### src/rtl/def.sv
// rtl/def.sv - shared CPU definitions: opcode constants and display sampler types
package def;

  // Opcode encoding as retired by the CPU
  localparam logic [7:0] NOP  = 8'h00;
  localparam logic [7:0] LDI  = 8'hE0;
  localparam logic [7:0] ORI  = 8'h60;
  localparam logic [7:0] ADDI = 8'h70;
  localparam logic [7:0] SUBI = 8'h50;
  localparam logic [7:0] INC  = 8'h93;
  localparam logic [7:0] CLR  = 8'h24;

  typedef enum logic [1:0] {IDLE, SHOW, READY, FROZEN} sampler_state_t;

  // 0.5 s at 50 MHz
  localparam int DISPLAY_HOLD_CYCLES = 25_000_000;

endpackage

### src/rtl/key_edge_sync.sv
// rtl/key_edge_sync.sv - two-stage key synchroniser with falling-edge press pulse
//
// Ports:
//   clock      in  system clock
//   reset_s2_n in  async active-low reset; all flops reset to 1 (key released)
//   key_n      in  raw active-low key, asynchronous to clock
//   pressed    out one-cycle pulse per key press
module key_edge_sync (
  input  logic clock,
  input  logic reset_s2_n,
  input  logic key_n,
  output logic pressed
);

  logic sync1;
  logic sync2;
  logic last;

  always_ff @(posedge clock or negedge reset_s2_n) begin
    if (!reset_s2_n) begin
      sync1 <= 1'b1;
      sync2 <= 1'b1;
      last  <= 1'b1;
    end else begin
      sync1 <= key_n;
      sync2 <= sync1;
      last  <= sync2;
    end
  end

  // High while the synchronised key has just gone from released to pressed
  assign pressed = last & ~sync2;

endmodule

### src/rtl/display_sampler.sv
// rtl/display_sampler.sv - holds retired opcode/R16 pairs long enough to read, with freeze
//
// Ports:
//   clock, reset_s2_n            clock and async active-low reset
//   cpu_op_code, cpu_r16         retiring instruction's opcode and R16, valid with instr_done
//   instr_done                   one-cycle retire strobe
//   freeze_key_n                 raw freeze push-button, active-low
//   display_on                   0 blanks the display without stopping capture
//   enable, op_code, r16         to the 7-segment driver
//   frozen                       freeze-mode LED
//   skip_count                   saturating count of strobes not captured
module display_sampler
  import def::*;
#(
  parameter int HOLD_CYCLES = DISPLAY_HOLD_CYCLES,
  parameter int SKIP_W      = 8
) (
  input  logic              clock,
  input  logic              reset_s2_n,
  input  logic [7:0]        cpu_op_code,
  input  logic [7:0]        cpu_r16,
  input  logic              instr_done,
  input  logic              freeze_key_n,
  input  logic              display_on,
  output logic              enable,
  output logic [7:0]        op_code,
  output logic [7:0]        r16,
  output logic              frozen,
  output logic [SKIP_W-1:0] skip_count
);

  localparam int CW = $clog2(HOLD_CYCLES);
  localparam logic [CW-1:0] RELOAD = CW'(HOLD_CYCLES - 1);

  sampler_state_t state;
  sampler_state_t next_state;
  logic [CW-1:0]  hold_cnt;
  logic           pressed;
  logic           capture;
  logic           skip;

  key_edge_sync u_key (
    .clock      (clock),
    .reset_s2_n (reset_s2_n),
    .key_n      (freeze_key_n),
    .pressed    (pressed)
  );

  always_comb begin
    next_state = state;
    case (state)
      IDLE:   if (instr_done) next_state = SHOW;
      SHOW: begin
        if (pressed)                         next_state = FROZEN;
        else if (hold_cnt == '0 && !instr_done) next_state = READY;
      end
      READY: begin
        if (pressed)         next_state = FROZEN;
        else if (instr_done) next_state = SHOW;
      end
      FROZEN: if (pressed) next_state = READY;
      default: next_state = IDLE;
    endcase
  end

  // A press takes priority over a simultaneous strobe; every strobe that is
  // not captured counts as skipped.
  always_comb begin
    capture = 1'b0;
    case (state)
      IDLE:    capture = instr_done;
      SHOW:    capture = instr_done && !pressed && (hold_cnt == '0);
      READY:   capture = instr_done && !pressed;
      default: capture = 1'b0;
    endcase
    skip = instr_done && !capture;
  end

  always_ff @(posedge clock or negedge reset_s2_n) begin
    if (!reset_s2_n) begin
      state      <= IDLE;
      hold_cnt   <= '0;
      op_code    <= NOP;
      r16        <= 8'h00;
      enable     <= 1'b0;
      frozen     <= 1'b0;
      skip_count <= '0;
    end else begin
      state <= next_state;
      if (capture) begin
        op_code  <= cpu_op_code;
        r16      <= cpu_r16;
        hold_cnt <= RELOAD;
      end else if (next_state == SHOW) begin
        // Staying in SHOW without a capture implies hold_cnt is non-zero
        hold_cnt <= hold_cnt - CW'(1);
      end else begin
        hold_cnt <= '0;
      end
      if (skip && skip_count != '1) begin
        skip_count <= skip_count + SKIP_W'(1);
      end
      enable <= (next_state != IDLE) && display_on;
      frozen <= (next_state == FROZEN);
    end
  end

endmodule

### config.mk
export PLATFORM = asap7
export DESIGN_NAME = display_sampler
export DESIGN_NICKNAME = d
export VERILOG_FILES = /design/src/rtl/def.sv /design/src/rtl/key_edge_sync.sv /design/src/rtl/display_sampler.sv
export SDC_FILE = /design/constraint.sdc
export NUM_CORES = 1
export LEC_CHECK = 0
export BUFFER_PORTS_ARGS = -buffer_cell BUFx2_ASAP7_75t_R
export CORE_UTILIZATION = 40
export CORNER = BC
export DETAILED_ROUTE_END_ITERATION = 12
export GPL_ROUTABILITY_DRIVEN = 0
export PLACE_DENSITY = 0.61
export RECOVER_POWER = 50
export SETUP_SLACK_MARGIN = 30.0
export SLEW_MARGIN = 20
export SYNTH_ARGS = -nofsm -noshare
export SYNTH_HDL_FRONTEND = slang
export SYNTH_SLANG_ARGS = --single-unit
### constraint.sdc
# times in ps, capacitances in fF
create_clock -name clock -period 250 [get_ports clock]
set_input_delay 25 -clock clock [delete_from_list [all_inputs] [get_ports clock]]
set_output_delay 25 -clock clock [all_outputs]
set_load 5 [all_outputs]
==> results_dict.tcl, run 1 <==
set metrics [dict create \
    status "complete, no violations" \
    max-cap-violations 0 \
    yosysSeqAreaShare_pct 52.3 \
    wl_m2_um 290 \
    grtUsageTotal_pct 6.26 \
    initial_core_util_pct 40.5 \
    end_kind "flop" \
    netlist_top_cells_area "DFFASRHQNx1 52%, XNOR2x2 7.5%, AO21x1 5.4%" \
    first_iter_violations 37 \
    yosysUniqueCellTypes 31 \
    die_h_um 12.1 \
    rrSetupSlack_ps 31 \
    worst-slew-pin-transition_ps 64.0 \
    die_w_um 12.1 \
    setup_viol 0 \
    fmax_ghz 4.56 \
    portBuffers 46 \
    synth_top_area_cell "DFFASRHQNx1" \
    ctsHtreeMaxLevel 2 \
    grt_pass1_wl_mm 1.23 \
    rows 37 \
    leakage_uw 0.0273 \
    rsz0062_at_grt "yes" \
    max_stage_delay_ps 55 \
    grt_max_degree 31 \
    finClkSkew_ps 5.07 \
    dieArea_sq_um 146 \
    r2r_cells 6 \
    vias 2767 \
    crit_top_cell "AO21x2" \
    dp_hpwl_um 494 \
    cts_root_buf "BUFx2" \
    power_density_nw_per_um2 33900 \
    route.m3.wl_um 370 \
    hold_class "in2async" \
    antenna_left 0 \
    diodes 0 \
    slowest_stage "DFFASRHQNx1" \
    hold_viol 0 \
    clkLatencyLatePin_ps 45 \
    m4WireLength_um 48 \
    setup_slack_ps 30.5 \
    cp.depth 6 \
    drc 0 \
    avgRoutedWirePerCell_um 1.50 \
    clock_path_buffers 2 \
    finalPower_uw 1810 \
    cp_top_family "compound AO/OA/AOI/OAI gates" \
    ys_ff_latch 56 \
    grt-ovfl-total 0 \
    arrival_ps 252 \
    core_sq_um 100 \
    syn_to_final_growth_pct 31.4 \
    period_minus_slack_ps 219 \
    holdWs_ps 0.146 \
    netlist_area_sq_um 40.6 \
    clk_pin_slew_ps 37 \
    maxSlewHeadroom_pct 80.0 \
    synth_cells 251 \
    cts_buffers 5 \
    yosys_warnings 1 \
    drt-pass1-iter-count 3 \
    yosysTopAreaCellShare_pct 52.3 \
    fin_crit_sh_pct 87.8 \
    cts.sinks 56 \
    irDropWorstVdd_mv 11.1 \
    io_pins 47 \
    top_layer "M5" \
    crit_type "reg2reg" \
    drive_gt1_share_pct 47.0 \
    via_per_inst 5.68 \
    final_core_util_pct 53.2 \
    pre_cts_ws_ps 17.6 \
    finalNetCount 433 \
    report.final.slew_viol_count 0 \
    timing.rr.start "hold_cnt[20]" \
    crit_path_start_kind "flop" \
    cts_tree "done" \
    cp_data_required_time_ps 282 \
    r2r_end "op_code[7]" \
    routed_wl_um 732 \
    syn_avg_cell_area_sq_um 0.162 \
    cp_cell_sequence "AND4x2 > AND5x1 > AO21x2 > AO21x2 > BUFx12f > AO21x2" \
    setup_tns_ps 0 \
    grt_pass1_vias 2735 \
    crit_fanout 30 \
    cp_num_buf_inv 1 \
]
-- how the worst max path moves through the flow --
| stage | start | endpoint | slack (ps) |
|---|---|---|---|
| floorplan | hold_cnt[1] | hold_cnt[24] | 28 |
| global placement | hold_cnt[2] | op_code[1] | 19 |
| detailed placement | hold_cnt[3] | op_code[1] | 18 |
| CTS | hold_cnt[1] | hold_cnt[11] | 31 |
| global route | hold_cnt[0] | r16[5] | 27 |
| finish | hold_cnt[20] | op_code[7] | 31 |
-- flip-flops by register name (all words and copies together), names as in the netlist, 2 cells and up --
name,flops
r16,8
hold_cnt,25
skip_count,8
state,2
op_code,8
-- through the flow --
step	std cells	instance area (sq um)
detailed placement	430	48.6
finish	487	53.4
global placement	430	48.6
global route	487	53.4
CTS	470	51.8
floorplan	306	43.0
-- area by class of cell --
| cell class | instances | area, sq um |
|---|---|---|
| clock buffer | 6 | 0.437 |
| clock inverter | 2 | 0.190 |
| fill | 523 | 47.0 |
| inverter | 32 | 1.40 |
| multi-input combinational | 154 | 17.0 |
| sequential | 56 | 21.2 |
| tap | 74 | 2.16 |
| tie | 56 | 2.45 |
| timing repair buffer | 107 | 8.49 |
-- metal layers --
layer	track usage (%)	vias to the layer above
M3	13.1	111
M4	1.89	34
M5	1.51	0
M6	0	0
M2	14.1	1530
M7	0	-
M1	-	1092
-- synthesized netlist by cell type --
| cell type | n |
|---|---|
| OR5x1 | 2 |
| OA21x2 | 7 |
| AOI22x1 | 1 |
| OR2x2 | 3 |
| OA211x2 | 1 |
| BUFx2 | 2 |
| BUFx6f | 7 |
| OR4x1 | 4 |
| AOI21x1 | 8 |
| AND4x1 | 2 |
| XNOR2x1 | 2 |
| AND4x2 | 4 |
| OAI21x1 | 2 |
| XOR2x2 | 2 |
| DFFASRHQNx1 | 56 |
| AND2x4 | 2 |
| XNOR2x2 | 19 |
| INVx1 | 32 |
| AND2x2 | 24 |
| BUFx3 | 1 |
| AND3x1 | 12 |
| OR3x1 | 5 |
| NAND2x1 | 6 |
| AND5x1 | 2 |
| AO221x1 | 1 |
| AO21x1 | 25 |
| NOR2x1 | 3 |
| AND3x4 | 1 |
| TIEHIx1 | 1 |
| AND5x2 | 2 |
| AO21x2 | 12 |
-- cell families after synthesis --
kind of cell	synth area share [%]
buf+inv	6.54
compound gates	14.0
xor+xnor	9.16
simple gates	17.9
other cells	0.108
flops	52.3
-- tightest hold or removal path: stages --
cell and delay (ps):
BUFx2 10, BUFx2 11, BUFx2 19
-- cell usage in the layout, fill, tap and decap left out, types with 3 or more instances in the layout --
cell	instances
AO21x2	12
BUFx2	86
AND2x2	24
OA21x2	7
DFFASRHQNx1	56
OR2x2	3
OR4x1	4
AND4x2	4
TIEHIx1	56
BUFx3	24
NOR2x1	3
XNOR2x2	19
OR3x1	5
AO21x1	26
AND3x1	10
AOI21x1	9
INVx1	32
NAND2x1	6
-- report_power, final --
part           total, uW  internal [uW]  leakage [uW]  switching, uW
clock network        150           39.6      0.000408            111
logic               1080            573        0.0206            504
registers            583            492       0.00628           90.1
-- repair_timing --
item	4_1_cts	5_1_grt
gates cloned	2	0
setup endpoints to repair	44	31
hold buffers	23	8
resized for setup	3	4
hold endpoints to repair	36	8
setup buffers	7	9
pin swaps	4	4
No activity file was read; power rests on OpenSTA's default activity.
==> run 2: changes to the inputs <==
--- a/config.mk
+++ b/config.mk
@@ -12,6 +12,7 @@
 export GPL_ROUTABILITY_DRIVEN = 0
 export PLACE_DENSITY = 0.61
 export RECOVER_POWER = 50
+export REMOVE_ABC_BUFFERS = 1
 export SETUP_SLACK_MARGIN = 30.0
 export SLEW_MARGIN = 20
 export SYNTH_ARGS = -nofsm -noshare
==> run 2 against run 1 <==
Against the previous run: utilization up 0.058 points; flip-flop and latch count did not move; cell count up 0.62%; clock power hardly changed; first-iteration DRC count is 35% higher; critical path type unchanged; largest cell class unchanged; largest power group unchanged.
==> results_dict.tcl, run 2 (same netlist as run 1, synthesis figures left out) <==
set metrics [dict create \
    status "complete, no violations" \
    combPwrFrac_pct 59.6 \
    arrival_ps 251 \
    crit_type "reg2reg" \
    n_fill_cell 541 \
    dieArea_sq_um 146 \
    clk_pin_slew_ps 39 \
    grtUsageTotal_pct 6.15 \
    crit_fanout 8 \
    io_pins 47 \
    grt_max_degree 33 \
    core_sq_um 100 \
    cp_data_required_time_ps 283 \
    worst-slew-pin-transition_ps 112 \
    grt-ovfl-total 0 \
    portBuffers 46 \
    fin_cells 490 \
    holdWs_ps 1.77 \
    clkLatencyLatePin_ps 46 \
    cp_top_family "simple AND/OR/NAND/NOR gates" \
    via_per_inst 5.76 \
    cts_buffers 5 \
    report.final.slew_viol_count 0 \
    power_frac_seq_pct 32.0 \
    setup_tns_ps 0 \
    setup_viol 0 \
    drive_gt1_share_pct 47.4 \
    clock_power_share_pct 8.4 \
    regArea_sq_um 21.2 \
    max_stage_delay_ps 50 \
    wl_m2_um 276 \
    finalNetCount 436 \
    fmax_ghz 4.59 \
    diodes 0 \
    grt_pass1_vias 2741 \
    cts_root_buf "BUFx2" \
    largest_reg_flops 25 \
    crit_path_start_kind "flop" \
    crit_top_cell "AO21x2" \
    irDropWorstVdd_mv 7.08 \
    period_minus_slack_ps 218 \
    max-cap-violations 0 \
    finClkSkew_ps 6.15 \
    clock_path_buffers 2 \
    fin_crit_sh_pct 87.1 \
    drc 0 \
    power_switching_share_pct 39.0 \
    rsz0062_at_grt "yes" \
    die_h_um 12.1 \
    cp_cell_sequence "AND5x2 > AND4x2 > AO21x2 > AO21x2 > OR5x1 > XNOR2x2" \
    routed_wl_um 702 \
    power_density_nw_per_um2 34000 \
    slowest_stage "DFFASRHQNx1" \
    rows 37 \
    route.m3.wl_um 344 \
    end_kind "flop" \
    hold_class "in2async" \
    initial_core_util_pct 40.5 \
    regMostFlops "hold_cnt" \
    cts_tree "done" \
    dp_cells 427 \
    layout_common_cells "89 x BUFx2, 56 x DFFASRHQNx1, 56 x TIEHIx1, 32 x INVx1, 25 x AO21x1" \
    cts.sinks 56 \
    first_iter_violations 50 \
    finalPower_uw 1810 \
    cp_num_buf_inv 0 \
    leakage_uw 0.0271 \
    p_switching_uw 707 \
    vias 2821 \
    multi_input_area_sq_um 16.8 \
    ctsHtreeMaxLevel 2 \
    maxSlewHeadroom_pct 65.0 \
    avgRoutedWirePerCell_um 1.43 \
    grt_pass1_wl_mm 1.20 \
    syn_to_final_growth_pct 31.6 \
    drt-pass1-iter-count 2 \
    die_w_um 12.1 \
    m4WireLength_um 55 \
    hold_viol 0 \
    p_int_uw 1110 \
    layout_commonest_cell "BUFx2" \
    antenna_left 0 \
    dp_hpwl_um 472 \
]
[run 2: per-layer routing]
layer  up-vias  part of all wire [%]  track usage [%]
M4          26                   7.8             2.30
M5           0                   3.6             2.24
M6           0                     0                0
M3         125                    49             12.4
M2        1573                    39             13.3
M1        1097                     -                -
M7           -                     0                0
[run 2: area by class of cell]
| cell class | count | area share, % |
|---|---|---|
| tie cells | 56 | 4.59 |
| clock buffers | 5 | 0.682 |
| repair buffers | 111 | 16.4 |
| well taps | 74 | 4.04 |
| inverters | 32 | 2.62 |
| multi-input cells | 153 | 31.4 |
| clock inverters | 3 | 0.491 |
| flip-flops and latches | 56 | 39.7 |
[run 2: power groups by stage]
stage / clock, uW / combinational (uW) / sequential, uW
2_1_floorplan: 0 / 766 / 605
3_3_place_gp: 0 / 972 / 597
3_5_place_dp: 0 / 978 / 598
4_1_cts: 155 / 1050 / 586
5_1_grt: 163 / 1130 / 589
6_report: 152 / 1080 / 581
[run 2: timing repair]
item / CTS / global route
setup buffers: 9 / 9
gates cloned: 1 / 0
hold endpoints to repair: 46 / 6
hold buffers: 30 / 6
pin swaps: 6 / 2
endpoints found under the setup margin: 45 / 23
resized for setup: 3 / 1
[run 2: worst paths after layout]
| path | startpoint | slack, ps | to | cells past startpoint |
|---|---|---|---|---|
| min | reset_s2_n | 2 | hold_cnt[10] | 2 |
| min in group clock | cpu_op_code[6] | 4 | op_code[6] | 3 |
| max in group asynchronous | reset_s2_n | 156 | hold_cnt[19] | 3 |
| max | hold_cnt[4] | 32 | skip_count[3] | 6 |
| min reg2reg | u_key.sync1 | 32 | u_key.sync2 | 1 |
| max reg2reg | hold_cnt[4] | 32 | skip_count[3] | 6 |
[run 2: stage by stage]
| step | area (sq um) | utilization, % | setup WS [ps] |
|---|---|---|---|
| floorplan | 41.8 | - | -14.9 |
| global placement | 48.4 | 48.2 | 20.7 |
| detailed placement | 48.4 | 48.2 | 17.0 |
| CTS | 52.3 | 52.1 | 30.5 |
| global route | 53.4 | 53.2 | 27.5 |
| finish | 53.4 | 53.2 | 32.2 |
==> run 3: changes to the inputs <==
--- a/config.mk
+++ b/config.mk
@@ -10,7 +10,7 @@
 export CORNER = BC
 export DETAILED_ROUTE_END_ITERATION = 12
 export GPL_ROUTABILITY_DRIVEN = 0
-export PLACE_DENSITY = 0.61
+export PLACE_DENSITY_LB_ADDON = 0.15
 export RECOVER_POWER = 50
 export REMOVE_ABC_BUFFERS = 1
 export SETUP_SLACK_MARGIN = 30.0
==> run 3 against run 2 <==
Against the previous run: via count down 1.2%; cell count down 2.0%; sequential share of layout area up 0.32 points; routed wire length down 0.28%; setup slack better by 2.2 ps; power down 0.88%; clock skew down 0.95 ps; critical endpoint is now hold_cnt[18]; largest cell class unchanged; largest power group unchanged; highest routed layer unchanged.
==> results_dict.tcl, run 3 (same netlist as run 1, synthesis figures left out) <==
set metrics [dict create \
    fmax_ghz 4.64 \
    wl_m2_um 280 \
    dp_cells 427 \
    holdWs_ps 3.47 \
    setup_viol 0 \
    cp_top_family "simple AND/OR/NAND/NOR gates" \
    end_kind "flop" \
    m4WireLength_um 63 \
    max-cap-violations 0 \
    slowest_stage "DFFASRHQNx1" \
    die_w_um 12.1 \
    rows 37 \
    startpoint "hold_cnt[1]" \
    leakage_uw 0.0268 \
    r2r_end "hold_cnt[18]" \
    worst-slew-pin-transition_ps 142 \
    rsz0062_at_grt "yes" \
    grtUsageTotal_pct 5.86 \
    finalNetCount 427 \
    timing.rr.start "hold_cnt[1]" \
    crit_type "reg2reg" \
    drt-pass1-iter-count 2 \
    io_pins 47 \
    core_sq_um 100 \
    drc 0 \
    syn_to_final_growth_pct 30.5 \
    routed_wl_um 700 \
    rrSetupSlack_ps 34 \
    diodes 0 \
    max_stage_delay_ps 50 \
    clock_path_buffers 2 \
    fin_crit_sh_pct 86.3 \
    period_minus_slack_ps 216 \
    first_iter_violations 41 \
    largest_reg_flops 25 \
    fin_cells 480 \
    r2r_cells 7 \
    cp_cell_sequence "AND5x2 > AND4x2 > BUFx6f > AND2x4 > AND3x4 > XNOR2x2 > AO21x2" \
    grt_pass1_wl_mm 1.14 \
    cts.sinks 56 \
    cts_buffers 5 \
    dp_hpwl_um 465 \
    grt-ovfl-total 0 \
    vias 2787 \
    arrival_ps 246 \
    avgRoutedWirePerCell_um 1.46 \
    clkLatencyLatePin_ps 44 \
    cts_tree "done" \
    report.final.slew_viol_count 0 \
    cp_num_buf_inv 1 \
    grt_pass1_vias 2623 \
    hold_class "in2async" \
    die_h_um 12.1 \
    crit_fanout 9 \
    clk_pin_slew_ps 35 \
    initial_core_util_pct 40.5 \
    cp_data_required_time_ps 280 \
    drive_gt1_share_pct 46.8 \
    ctsHtreeMaxLevel 2 \
    layout_commonest_cell "BUFx2" \
    cts_root_buf "BUFx2" \
    regMostFlops "hold_cnt" \
    finClkSkew_ps 5.20 \
    dieArea_sq_um 146 \
    portBuffers 46 \
    status "complete, no violations" \
    maxSlewHeadroom_pct 55.6 \
    crit_path_start_kind "flop" \
    power_density_nw_per_um2 33900 \
    via_per_inst 5.81 \
    hold_viol 0 \
    route.m3.wl_um 333 \
    layout_common_cells "84 x BUFx2, 56 x DFFASRHQNx1, 56 x TIEHIx1, 32 x INVx1, 26 x AO21x1" \
    irDropWorstVdd_mv 6.87 \
    antenna_left 0 \
    grt_max_degree 45 \
]
run 3: cell types whose count changed in the layout (fill, tap and decap cells not counted), moves of 2 or more:
cell and change:
AND3x1 -3, BUFx2 -5, BUFx3 -4, AND3x4 +2
run 3: layout make-up:
type / instances / area, sq um
fillers: 506 / 47.3
flip-flops and latches: 56 / 21.2
multi-input cells: 153 / 17.1
repair buffers: 102 / 8.18
tie cells: 56 / 2.45
well taps: 74 / 2.16
inverters: 32 / 1.40
clock buffers: 5 / 0.365
clock inverters: 2 / 0.146
run 3: worst max-delay path by stage:
stage | cells past startpoint | end | slack, ps
after CTS | 6 | r16[7] | 30
after detailed placement | 7 | hold_cnt[24] | 22
after global placement | 7 | hold_cnt[24] | 24
final | 7 | hold_cnt[18] | 34
after global routing | 7 | hold_cnt[18] | 29
after floorplan | 6 | skip_count[3] | -15
run 3: worst register-to-register path, stage delays in order (launching register included):
cell and delay [ps]:
DFFASRHQNx1 50, AND5x2 32, AND4x2 31, BUFx6f 18
AND2x4 16, AND3x4 21, XNOR2x2 20, AO21x2 14
run 3: through the flow:
stage	total power (uW)	worst slack (ps)	instance area (sq um)	utilization [%]	TNS [ps]
after floorplan	1370	-14.9	41.8	-	-41.9
after global placement	1570	24.1	48.5	48.3	0
after detailed placement	1580	22.0	48.5	48.3	0
after CTS	1750	29.8	51.1	51.0	0
after global routing	1870	29.3	53.0	52.8	0
final	1800	34.4	53.0	52.8	0
run 3: report_power, final:
group	total, uW	internal [uW]	switching, uW
logic	1080	579	498
registers	585	493	92.2
clock network	136	32.4	104
total	1800	1100	694
run 3: layer usage:
layer | share of wire, % | up-vias | global-route usage (%)
M7 | 0 | - | 0
M6 | 0 | 0 | 0
M5 | 3.1 | 0 | 1.79
M4 | 9.0 | 20 | 2.73
M3 | 48 | 116 | 11.5
M2 | 40 | 1574 | 12.9
M1 | - | 1077 | -
run 3: repair_timing:
| item | 4_1_cts | 5_1_grt |
|---|---|---|
| hold buffers | 22 | 9 |
| pin swaps | 3 | 5 |
| hold endpoints to repair | 30 | 9 |
| endpoints found under the setup margin | 42 | 35 |
| gates cloned | 0 | 1 |
| setup buffers | 5 | 9 |
| resized for setup | 2 | 6 |
